$ cat src/rtl/mux2_pkg.sv
// Shared types and constants for the two-input arbitrated mux slice.
package mux2_pkg;

  typedef enum logic {
    EMPTY = 1'b0,
    FULL  = 1'b1
  } state_t;

  localparam logic        P0    = 1'b0;
  localparam logic        P1    = 1'b1;
  localparam int unsigned DEF_W = 8;

endpackage

$ cat src/rtl/mux2.sv
// W-wide 2:1 multiplexer: j=0 selects i0, j=1 selects i1.
module mux2 #(
  parameter int unsigned W = 8
) (
  input  logic [W-1:0] i0,
  input  logic [W-1:0] i1,
  input  logic         j,
  output logic [W-1:0] o
);

  always_comb begin
    o = j ? i1 : i0;
  end

endmodule

$ cat src/rtl/mux2_arb.sv
// Two-requester round-robin arbiter feeding a one-beat registered output stage.
module mux2_arb
  import mux2_pkg::*;
#(
  parameter int unsigned W = DEF_W
) (
  input  logic         clk,
  input  logic         rst_n,
  input  logic [W-1:0] i0,
  input  logic [W-1:0] i1,
  input  logic         v0,
  input  logic         v1,
  output logic         g0,
  output logic         g1,
  output logic         j,
  output logic [W-1:0] o,
  output logic         ov,
  input  logic         ordy
);

  state_t         state_q, state_d;
  logic           lp_q;
  logic [W-1:0]   mux_o;
  logic           can_load;
  logic           xfer;

  mux2 #(.W(W)) u_mux2 (
    .i0 (i0),
    .i1 (i1),
    .j  (j),
    .o  (mux_o)
  );

  // rst_n gates grants so nothing is offered while reset is held low
  always_comb begin
    can_load = rst_n & ((state_q == EMPTY) | ordy);
    g0       = 1'b0;
    g1       = 1'b0;
    if (can_load) begin
      if (v0 && v1) begin
        g0 = (lp_q == P1);
        g1 = (lp_q == P0);
      end else begin
        g0 = v0;
        g1 = v1;
      end
    end
    xfer = (v0 & g0) | (v1 & g1);
    if (g1)      j = P1;
    else if (g0) j = P0;
    else         j = lp_q;
  end

  always_comb begin
    state_d = state_q;
    if (xfer)                            state_d = FULL;
    else if (state_q == FULL && ordy)    state_d = EMPTY;
  end

  always_ff @(posedge clk or negedge rst_n) begin
    if (!rst_n) begin
      state_q <= EMPTY;
    end else begin
      state_q <= state_d;
    end
  end

  always_ff @(posedge clk or negedge rst_n) begin
    if (!rst_n) begin
      o    <= '0;
      lp_q <= P1;
    end else if (xfer) begin
      o    <= mux_o;
      lp_q <= g1;
    end
  end

  assign ov = (state_q == FULL);

endmodule
$ cat config.mk
export PLATFORM = ihp-sg13g2
export DESIGN_NAME = mux2_arb
export DESIGN_NICKNAME = d
export VERILOG_FILES = /design/src/rtl/mux2_pkg.sv /design/src/rtl/mux2.sv /design/src/rtl/mux2_arb.sv
export SDC_FILE = /design/constraint.sdc
export NUM_CORES = 1
export LEC_CHECK = 0
export BUFFER_PORTS_ARGS = -buffer_cell sg13g2_buf_2
export CORE_AREA = 18 18 81 84
export CTS_BUF_LIST = sg13g2_buf_16
export DETAILED_ROUTE_END_ITERATION = 8
export DIE_AREA = 0 0 99 102
export SLEW_MARGIN = 20
export SYNTH_ARGS = -nofsm -noshare
export SYNTH_HDL_FRONTEND = slang
export SYNTH_SLANG_ARGS = --single-unit
$ cat constraint.sdc
create_clock -name clk -period 2 [get_ports clk]
set_input_delay 0.3 -clock clk [delete_from_list [all_inputs] [get_ports clk]]
set_output_delay 0.3 -clock clk [all_outputs]
set_load 0.05 [all_outputs]
Word-level counts from Yosys, hierarchy flattened
Cells that the tools add are included.
{"block": "word_totals", "reg_bits": 10, "output_inout_bits": 12, "elab_cells": 22}
{"block": "classes", "bitwise": 7, "n_reduce_logical": 3, "mux": 9}
{"cell": "$mux W1", "n": 8}
{"cell": "$mux W8", "n": 1}
{"cell": "$and A1 B1 Y1", "n": 3}
{"cell": "$logic_and A1 B1 Y1", "n": 2}
{"cell": "$not A1 Y1", "n": 2}
{"cell": "$or A1 B1 Y1", "n": 2}
{"cell": "$reduce_bool A2 Y1", "n": 1}

Logic depth before layout (Yosys ltp)
Gate-level depths: netlist of run 1.
{"block": "logic_depth", "word_depth": 7, "ltp_mapped": 6, "depth_no_buf": 4}

Hierarchy
Synthesis of run 1 repeated with hierarchy kept, for this count alone.
{"block": "hier_totals", "cells_unflattened": 41, "area_unflattened_um2": 970.7}
{"mod": "mux2_arb", "cells_per_inst": 32, "instances": 1, "area_per_inst_um2": 780.2, "seq_area_each_um2": 489.9}
{"mod": "mux2", "cells_per_inst": 9, "instances": 1, "area_per_inst_um2": 190.5, "seq_area_each_um2": 0.0}

Worst setup path before layout of run 1
Ideal clock, no wire load.
{"block": "synth_path", "path_type": "input-to-output", "startpoint": "input port ordy", "endpoint": "output port g0", "path_stages": 4, "slack_ns": 0.798, "t_arrival_ns": 0.902, "required_time_ns": 1.700, "n_path_buf": 0, "cell_sequence": "nand2b_2 > and2_1 > nand2_1 > a21oi_1"}
{"block": "synth_via", "elab_chain_len": 3}
{"item": "from (decl)", "line_no": "mux2_arb.sv:18", "text": "input logic ordy"}
{"item": "$or A1 B1 Y1", "line_no": "mux2_arb.sv:36", "text": "can_load = rst_n & ((state_q == EMPTY) | ordy);"}
{"item": "$and A1 B1 Y1", "line_no": "mux2_arb.sv:36"}
{"item": "$mux W1", "line_no": "mux2_arb.sv:39", "text": "if (can_load) begin"}
{"item": "to (decl)", "line_no": "mux2_arb.sv:13", "text": "output logic g0,"}
Every way passes these cells.

Worst setup path after layout of run 1
{"block": "layout_path", "startpoint": "input port ordy", "endpoint": "output port j"}
{"block": "layout_via", "elab_chain_len": 5}
{"item": "$or A1 B1 Y1 *", "line_no": "mux2_arb.sv:36"}
{"item": "$and A1 B1 Y1 *", "line_no": "mux2_arb.sv:36"}
{"item": "$mux W1", "line_no": "mux2_arb.sv:39"}
{"item": "$mux W1", "line_no": "mux2_arb.sv:50", "text": "else if (g0) j = P0;"}
{"item": "$mux W1 *", "line_no": "mux2_arb.sv:49", "text": "if (g1) j = P1;"}
{"item": "to (decl)", "line_no": "mux2_arb.sv:15", "text": "output logic j,"}
Mark *: on every way between the ends. The rest lies on a longest branch, timed or not.

==> flow_metrics.env, run 1 <==
export IMPL_status="complete, no violations"
export IMPL_ys_seq_area_frac=0.4865
export IMPL_grt_max_degree=9
export IMPL_grt_total_usage=0.03484
export IMPL_root_buffer="buf_16"
export IMPL_clk_pin_slew_ps=20
export IMPL_drv_cap=0
export IMPL_cts_resized=0
export IMPL_portBuffers=32
export IMPL_vdd_drop_max_mv=2.316
export IMPL_postSynthCellCount=61
export IMPL_finalWirelength_mm=2.464
export IMPL_critical_path_most_common_cell="buf_2"
export IMPL_core_area_mm2=0.004010
export IMPL_stdcell_count=98
export IMPL_tightest_slew_ps=347.5
export IMPL_drt_iter0_markers=11
export IMPL_dp_slack_ps=807.7
export IMPL_cts_setup_buffers=0
export IMPL_p_leak_nw=169.3
export IMPL_critPathTopFamily="simple AND/OR/NAND/NOR gates"
export IMPL_critPathMaxStageDelay_ps=130
export IMPL_clock_sinks=10
export IMPL_clk_path_buf_depth=2
export IMPL_antennaDiodeCount=0
export IMPL_worst_slack_ps=808.9
export IMPL_fin_nets=121
export IMPL_cp_required_ps=1700
export IMPL_synth_avg_cell_area_um2=16.51
export IMPL_die_area_mm2=0.01010
export IMPL_drive_above_1_share=0.3776
export IMPL_period_needed_ps=1191
export IMPL_max_freq_ghz=0.8396
export IMPL_io_pins=33
export IMPL_synth_fp_nets=82
export IMPL_detailed_place_hpwl_mm=2.039
export IMPL_yosys_cell_types_count=15
export IMPL_nWellTaps=0
export IMPL_cts_tree="built"
export IMPL_grt_pass1_wl_mm=3.744
export IMPL_wl_per_cell_um=25.14
export IMPL_synthesis_area_mm2=0.001007
export IMPL_finalMaxSlewViolations=0
export IMPL_cts_made_buffers=3
export IMPL_clk_latency_ps=120
export IMPL_hold_class="flip-flop to flip-flop"
export IMPL_finalCritPeriodShare=0.5955
export IMPL_placed_cells=95
export IMPL_n_fill_cell=275
export IMPL_htreeDepth=1
export IMPL_vias=533
export IMPL_gp_congestion=0.4893
export IMPL_die_w_um=99
export IMPL_ant_nets=0
export IMPL_critPathArrivalTime_ps=890
export IMPL_finalSetupViolCount=0
export IMPL_ys_warn_count=1
export IMPL_ff2ff_setup_slack_ps=1060
export IMPL_overflow=0
export IMPL_maxSlewHeadroom=0.8614
export IMPL_endpoint_kind="output port"
export IMPL_die_h_um=102
export IMPL_cp_start_kind="input port"
export IMPL_firstDrtPassIters=4
export IMPL_fin_skew_ps=1.294
export IMPL_critical_path_class="input port to output port"
export IMPL_timing_critical_path_buf_inv=2
export IMPL_grt_pass1_vias=562
export IMPL_antenna_found_initial=0
export IMPL_syn_to_final_growth_pct=40.72
export IMPL_fanout_violations=0
export IMPL_worst_path_max_delay_cell="a21o_1"
export IMPL_rows=17
export IMPL_drc_errors=0
export IMPL_initial_utilization=0.2511
export IMPL_tns_ps=0
export IMPL_dpl_cell_area_mm2=0.001281
export IMPL_final_hold_viol_count=0
export IMPL_ctsHoldBuffers=0
export IMPL_rsz0062_at_grt="no"
export IMPL_path_max_fanout=4
export IMPL_ys_ff_latch=10
export IMPL_via_per_inst=5.439
export IMPL_crit_chain="buf_2, nand2b_2, and2_1, nand2_1, a21o_1, buf_2"
export IMPL_powerDensity_mw_per_mm2=568.2
export IMPL_final_area_mm2=0.001417
cell type report:
class / instances / area, um^2 / share of cell area
sequential: 10 / 489.9 / 0.3457
multi-input combinational: 37 / 404.6 / 0.2855
timing repair buffer: 37 / 326.6 / 0.2305
clock buffer: 3 / 136.1 / 0.09603
inverter: 11 / 59.88 / 0.04225
flip-flops by register name, indices dropped and copies added, names as in the netlist:
signal	cells
lp_q	1
o	8
ov	1
cells by family after synthesis:
| logic type | share of synthesized area |
|---|---|
| buf+inv | 0.1117 |
| compound gates | 0.2613 |
| simple gates | 0.1405 |
| flops | 0.4865 |
path summary, 6_finish.rpt:
path                             from   end  cells past startpoint
min in group asynchronous       rst_n  o[5]                      1
worst max register to register   lp_q  o[0]                      4
worst max-delay path             ordy     j                      6
worst min register to register   o[6]  o[6]                      1
worst min-delay path             o[6]  o[6]                      1
max in group asynchronous       rst_n  o[1]                      2
layer usage:
| layer | routed length (um) | share of wire | GRT usage |
|---|---|---|---|
| Metal2 | 1320 | 0.54 | 0.08416 |
| Metal4 | 15 | 0.0061 | 0 |
| Metal5 | 0 | 0 | 0 |
| Metal3 | 1128 | 0.46 | 0.05760 |
per-stage QoR:
| stage | total power, mW | util | hold slack [ps] |
|---|---|---|---|
| final | 0.8052 | 0.3534 | 306.6 |
| after global routing | 0.8347 | 0.3534 | 316.2 |
| after CTS | 0.8118 | 0.3534 | 309.4 |
| after detailed placement | 0.5299 | 0.3195 | 302.4 |
| after global placement | 0.5262 | 0.3195 | 293.9 |
| after floorplan | 0.4662 | - | 326.1 |
placed cells by master (no fill, tap or decap), types with 2 or more instances in the layout:
| master | synthesis | final |
|---|---|---|
| a21o_1 | 9 | 9 |
| a21oi_1 | 2 | 2 |
| a221oi_1 | 8 | 8 |
| and2_1 | 2 | 2 |
| buf_1 | 0 | 5 |
| buf_16 | 0 | 3 |
| buf_2 | 0 | 32 |
| dfrbpq_1 | 10 | 10 |
| inv_1 | 11 | 11 |
| nand2_1 | 2 | 2 |
| nor2_1 | 9 | 9 |
cells in the mapped netlist:
master / count / area share
a21o_1: 9 / 0.11
a21oi_1: 2 / 0.018
a21oi_2: 1 / 0.014
a221oi_1: 8 / 0.12
and2_1: 2 / 0.018
buf_4: 2 / 0.029
buf_8: 1 / 0.023
dfrbpq_1: 10 / 0.49
inv_1: 11 / 0.059
nand2_1: 2 / 0.014
nand2b_2: 1 / 0.014
nand3_1: 1 / 0.0090
nand4_1: 1 / 0.011
nor2_1: 9 / 0.065
or2_1: 1 / 0.0090
power by group:
group	switching, mW	internal (mW)
sequential	0.0148	0.324
clock	0.0619	0.218
combinational	0.125	0.0618
total	0.202	0.603
Note: power is estimated with default switching activity, not from simulation.
==> run 2: changes to the inputs <==
- ABC_AREA: default -> 1
- clock period: 2 -> 1 ns (I/O delays scaled with it)
==> run 2 against run 1 <==
Against the previous run:
- clock-buffer cell count stayed put
- via count is 11% higher
- synthesized cell count is 39% higher
- combinational power grew to 3.0 times the previous value
- critical path depth is 1 lower
- setup slack worse by 720 ps
- sequential cell count stayed put
- non-clock buffer count is 7 higher
- critical endpoint is now g0
- highest routed layer unchanged
==> flow_metrics.env, run 2 <==
export IMPL_synth_top_area_share=0.4584
export IMPL_largest_reg_flops=8
export IMPL_synth_fp_nets=106
export IMPL_vias=593
export IMPL_root_buffer="buf_16"
export IMPL_htreeDepth=1
export IMPL_grt_pass1_vias=621
export IMPL_layout_common_cells="32 x buf_2, 25 x nand2_1, 20 x inv_1, 18 x nand3_1"
export IMPL_grt_max_degree=9
export IMPL_portBuffers=32
export IMPL_overflow=0
export IMPL_rsz0062_at_grt="no"
export IMPL_hold_class="input port to flip-flop"
export IMPL_dpl_cell_area_mm2=0.001406
export IMPL_finalSetupViolCount=0
export IMPL_n_fill_cell=278
export IMPL_r2r_start="ov"
export IMPL_hp_start="ordy"
export IMPL_ys_warn_count=1
export IMPL_synth_avg_cell_area_um2=12.57
export IMPL_path_max_fanout=6
export IMPL_gp_congestion=0.5498
export IMPL_crit_chain="a21oi_2, nand2_2, buf_2, inv_1, buf_4"
export IMPL_stdcell_count=131
export IMPL_endpoint_kind="output port"
export IMPL_worst_slack_ps=89.64
export IMPL_die_h_um=102
export IMPL_syn_to_final_growth_pct=48.22
export IMPL_p_leak_nw=158.3
export IMPL_clk_path_buf_depth=2
export IMPL_synth_area_top_cells="dfrbpq_1 46%, nand2_1 17%, nand3_1 15%, inv_1 11%, nand2_2 5.1%"
export IMPL_hold_ws_ps=229.5
export IMPL_grt_pass1_wl_mm=3.780
export IMPL_grt_total_usage=0.03484
export IMPL_wl_metal3_mm=1.023
export IMPL_worst_path_max_delay_cell="dfrbpq_1"
export IMPL_wl_per_cell_um=18.69
export IMPL_drt_iter0_markers=33
export IMPL_synthTopCellsByCount="25 x nand2_1, 21 x inv_1, 18 x nand3_1"
export IMPL_die_w_um=99
export IMPL_ys_ff_latch=10
export IMPL_fin_skew_ps=0.5742
export IMPL_tns_ps=0
export IMPL_yosys_cell_types_count=11
export IMPL_fanout_violations=0
export IMPL_synth_ff_type="dfrbpq_1"
export IMPL_max_freq_ghz=1.098
export IMPL_synthesis_area_mm2=0.001069
export IMPL_timing_critical_path_buf_inv=3
export IMPL_yosysTopAreaCell="dfrbpq_1"
export IMPL_critPathTopFamily="buffers and inverters"
export IMPL_cts_tree="built"
export IMPL_via_per_inst=4.527
export IMPL_final_area_mm2=0.001584
export IMPL_clock_sinks=10
export IMPL_core_area_mm2=0.004010
export IMPL_detailed_place_hpwl_mm=2.090
export IMPL_drv_cap=0
export IMPL_critPathMaxStageDelay_ps=190
export IMPL_io_pins=33
export IMPL_largest_register="o"
export IMPL_wl_metal4_um=26
export IMPL_drc_errors=0
export IMPL_final_common_cell="buf_2"
export IMPL_status="complete, no violations"
export IMPL_yosysMostFrequentCell="nand2_1"
export IMPL_multi_input_area_um2=431.8
export IMPL_firstDrtPassIters=4
export IMPL_rows=17
export IMPL_vdd_drop_max_mv=12.91
export IMPL_power_mw=1.865
export IMPL_clk_latency_ps=120
export IMPL_maxSlewHeadroom=0.9315
export IMPL_finalMaxSlewViolations=0
export IMPL_cts_made_buffers=3
export IMPL_seqCellArea_um2=489.9
export IMPL_die_area_mm2=0.01010
export IMPL_finalCritPeriodShare=0.9104
export IMPL_powerDensity_mw_per_mm2=1177
export IMPL_drive_above_1_share=0.3511
export IMPL_fin_nets=154
export IMPL_cp_start_kind="flip-flop"
export IMPL_tightest_slew_ps=171.6
export IMPL_final_hold_viol_count=0
export IMPL_wl_metal2_mm=1.398
export IMPL_finalWirelength_mm=2.448
export IMPL_clk_pin_slew_ps=20
export IMPL_critPathArrivalTime_ps=760
export IMPL_dp_slack_ps=50.73
export IMPL_post_route_util=0.3950
export IMPL_ys_seq_area_frac=0.4584
export IMPL_ant_nets=0
export IMPL_antenna_found_initial=0
export IMPL_period_needed_ps=910.4
export IMPL_critPathLaunch="ov"
export IMPL_initial_utilization=0.2665
export IMPL_postSynthCellCount=85
export IMPL_cp_required_ps=850
export IMPL_placed_cells=124
export IMPL_antennaDiodeCount=0
export IMPL_nWellTaps=0
export IMPL_critical_path_class="flip-flop to output port"
## run 2: cell types whose count changed after synthesis, moves of 8 or more
cell      before  now
nand2_1        2   25
nand3_1        1   18
inv_1         11   21
a21o_1         9    0
nor2_1         9    0
a221oi_1       8    0
## run 2: path summary, 6_finish.rpt
path,to,slack (ps),depth (start not counted)
max in group asynchronous,o[2],560,2
min in group asynchronous,o[0],370,2
worst max-delay path,g0,90,5
worst min register to register,o[7],290,2
worst max register to register,o[5],100,6
worst min-delay path,ov,230,4
## run 2: power breakdown
group | internal (mW) | switching (mW)
Sequential | 0.707 | 0.0407
Clock | 0.436 | 0.120
Combinational | 0.183 | 0.379
## run 2: cell families after synthesis
| group | synth area share |
|---|---|
| compound gates | 0.02207 |
| buf+inv | 0.1375 |
| flops | 0.4584 |
| simple gates | 0.3820 |
## run 2: per-layer routing
metal / part of all wire / GRT usage / up-vias
Metal5: 0 / 0 / -
Metal4: 0.011 / 0 / 0
Metal3: 0.42 / 0.05537 / 6
Metal2: 0.57 / 0.08698 / 230
Metal1: - / - / 357
## run 2: repair_timing
item	CTS	global route
hold buffers	0	0
endpoints found under the setup margin	0	3
setup buffers	0	4
gates resized for setup	0	3
## run 2: final cells by class
class | count | share of cell area
clock buffer | 3 | 0.08591
inverter | 23 | 0.08477
multi-input combinational | 51 | 0.2726
sequential | 10 | 0.3093
timing repair buffer | 44 | 0.2474
## run 2: worst register-to-register path: stages (launching register included)
cell and delay, ps:
dfrbpq_1 190, a21oi_2 90, nand3_1 110, nand2_2 70, buf_1 160, nand3_1 120
nand2_1 40
==> run 3: changes to the inputs <==
- BUFFER_PORTS_ARGS: -buffer_cell sg13g2_buf_2 -> -buffer_cell sg13g2_buf_4
==> run 3 against run 2 <==
Against the previous run:
- sequential share of layout area shrank 2.4 points
- power up 3.2%
- global-route usage up 0.11 points
- highest routed layer unchanged
- sequential cell count did not move
- die area unchanged
- via count grew 1.7%
- clock power barely moved
- critical path type unchanged
- critical path depth unchanged
- wire length up 2.0%
- cell count decreased by 3.1%
- non-clock buffer count shrank 4
==> flow_metrics.env, run 3 (same netlist as run 2, synthesis figures left out) <==
export IMPL_status="complete, no violations"
export IMPL_max_freq_ghz=1.068
export IMPL_portBuffers=32
export IMPL_largest_reg_flops=8
export IMPL_htreeDepth=1
export IMPL_die_h_um=102
export IMPL_via_per_inst=4.748
export IMPL_die_area_mm2=0.01010
export IMPL_cp_required_ps=850
export IMPL_clk_latency_ps=120
export IMPL_tns_ps=0
export IMPL_core_area_mm2=0.004010
export IMPL_power_internal_mw=1.383
export IMPL_clk_pin_slew_ps=20
export IMPL_rsz0062_at_grt="no"
export IMPL_wl_metal3_mm=1.038
export IMPL_grt_total_usage=0.03598
export IMPL_io_pins=33
export IMPL_vias=603
export IMPL_p_leak_nw=159.9
export IMPL_maxSlewHeadroom=0.9330
export IMPL_clk_path_buf_depth=2
export IMPL_nWellTaps=0
export IMPL_finalCritPeriodShare=0.9362
export IMPL_ff2ff_setup_slack_ps=90
export IMPL_detailed_place_hpwl_mm=2.175
export IMPL_antennaDiodeCount=0
export IMPL_clock_sinks=10
export IMPL_cts_made_buffers=3
export IMPL_finalWirelength_mm=2.496
export IMPL_drt_iter0_markers=41
export IMPL_die_w_um=99
export IMPL_drc_errors=0
export IMPL_p_seq_frac=0.392
export IMPL_stdcell_count=127
export IMPL_final_common_cell="buf_4"
export IMPL_rows=17
export IMPL_period_needed_ps=936.2
export IMPL_wl_metal2_mm=1.439
export IMPL_overflow=0
export IMPL_finalMaxSlewViolations=0
export IMPL_finalSetupViolCount=0
export IMPL_path_max_fanout=5
export IMPL_grt_pass1_vias=621
export IMPL_firstDrtPassIters=4
export IMPL_hold_class="input port to asynchronous set/reset pin"
export IMPL_antenna_found_initial=0
export IMPL_wl_metal4_um=18
export IMPL_cp_start_kind="flip-flop"
export IMPL_vdd_drop_max_mv=10.32
export IMPL_post_route_util=0.4285
export IMPL_drv_cap=0
export IMPL_final_hold_viol_count=0
export IMPL_root_buffer="buf_16"
export IMPL_grt_pass1_wl_mm=3.931
export IMPL_switching_share=0.2815
export IMPL_initial_utilization=0.2665
export IMPL_cts_tree="built"
export IMPL_critPathArrivalTime_ps=790
export IMPL_fin_skew_ps=0.9847
export IMPL_largest_register="o"
export IMPL_fanout_violations=0
export IMPL_critical_path_class="flip-flop to output port"
export IMPL_placed_cells=122
export IMPL_grt_max_degree=9
export IMPL_power_switching_uw=541.9
export IMPL_wl_per_cell_um=19.65
export IMPL_syn_to_final_growth_pct=60.78
export IMPL_power_frac_comb=0.319
export IMPL_ant_nets=0
export IMPL_powerDensity_mw_per_mm2=1120
export IMPL_endpoint_kind="output port"
export IMPL_pwr_share_clk=0.289
export IMPL_layout_common_cells="32 x buf_4, 25 x nand2_1, 20 x inv_1, 18 x nand3_1, 10 x dfrbpq_1"
export IMPL_drive_above_1_share=0.3622
export IMPL_fin_nets=150
export IMPL_gp_congestion=0.5500
export IMPL_tightest_slew_ps=168.1
[run 3: changes by cell type in the layout (fill, tap and decap cells not counted)]
cell / previous run / this run
buf_2: 32 / 2
buf_4: 2 / 32
buf_1: 10 / 6
[run 3: metrics by stage]
step           hold slack, ps  setup slack (ps)  power (mW)  area [um^2]
2_1_floorplan           247.0             5.336       1.111         1071
3_3_place_gp            284.3             68.50       1.371         1566
3_5_place_dp            287.4             24.03       1.377         1566
4_1_cts                 230.5             7.981       1.941         1704
5_1_grt                 234.6             2.976       2.006         1718
6_report                234.2             63.81       1.925         1718
[run 3: worst max-delay path, cell delays in order (launching register included)]
cell and delay, ps:
dfrbpq_1 200, a21oi_2 100, nand2_2 90, buf_2 110, inv_1 40, buf_4 120
[run 3: per-layer routing]
metal / share of wire / up-vias / track usage
Metal3: 0.42 / 8 / 0.05388
Metal2: 0.58 / 248 / 0.09403
Metal1: - / 347 / -
Metal5: 0 / - / 0
Metal4: 0.0072 / 0 / 0
[run 3: final cells by class]
type / instances / area, um^2
multi-input cells: 51 / 431.8
flip-flops and latches: 10 / 489.9
clock buffers: 3 / 136.1
repair buffers: 40 / 526.2
inverters: 23 / 134.3
fillers: 240 / 2292
[run 3: timing repair]
item	CTS	global route
hold buffers	0	0
endpoints found under the setup margin	1	3
gates resized for setup	1	0
setup buffers	0	2
[run 3: path summary, 6_finish.rpt]
path,start,endpoint,cells past startpoint
setup / recovery,ov,g0,5
hold / removal,rst_n,ov,1
setup reg to reg,ov,o[3],7
hold reg to reg,o[5],o[5],2
max in group asynchronous,rst_n,o[1],2
min in group clk,ordy,ov,4
[run 3: power groups by stage]
stage | Clock [mW] | Combinational (mW) | Sequential, mW
6_report | 0.557 | 0.614 | 0.754
3_5_place_dp | 0 | 0.617 | 0.760
4_1_cts | 0.564 | 0.620 | 0.757
5_1_grt | 0.581 | 0.657 | 0.768
3_3_place_gp | 0 | 0.615 | 0.757
2_1_floorplan | 0 | 0.172 | 0.938
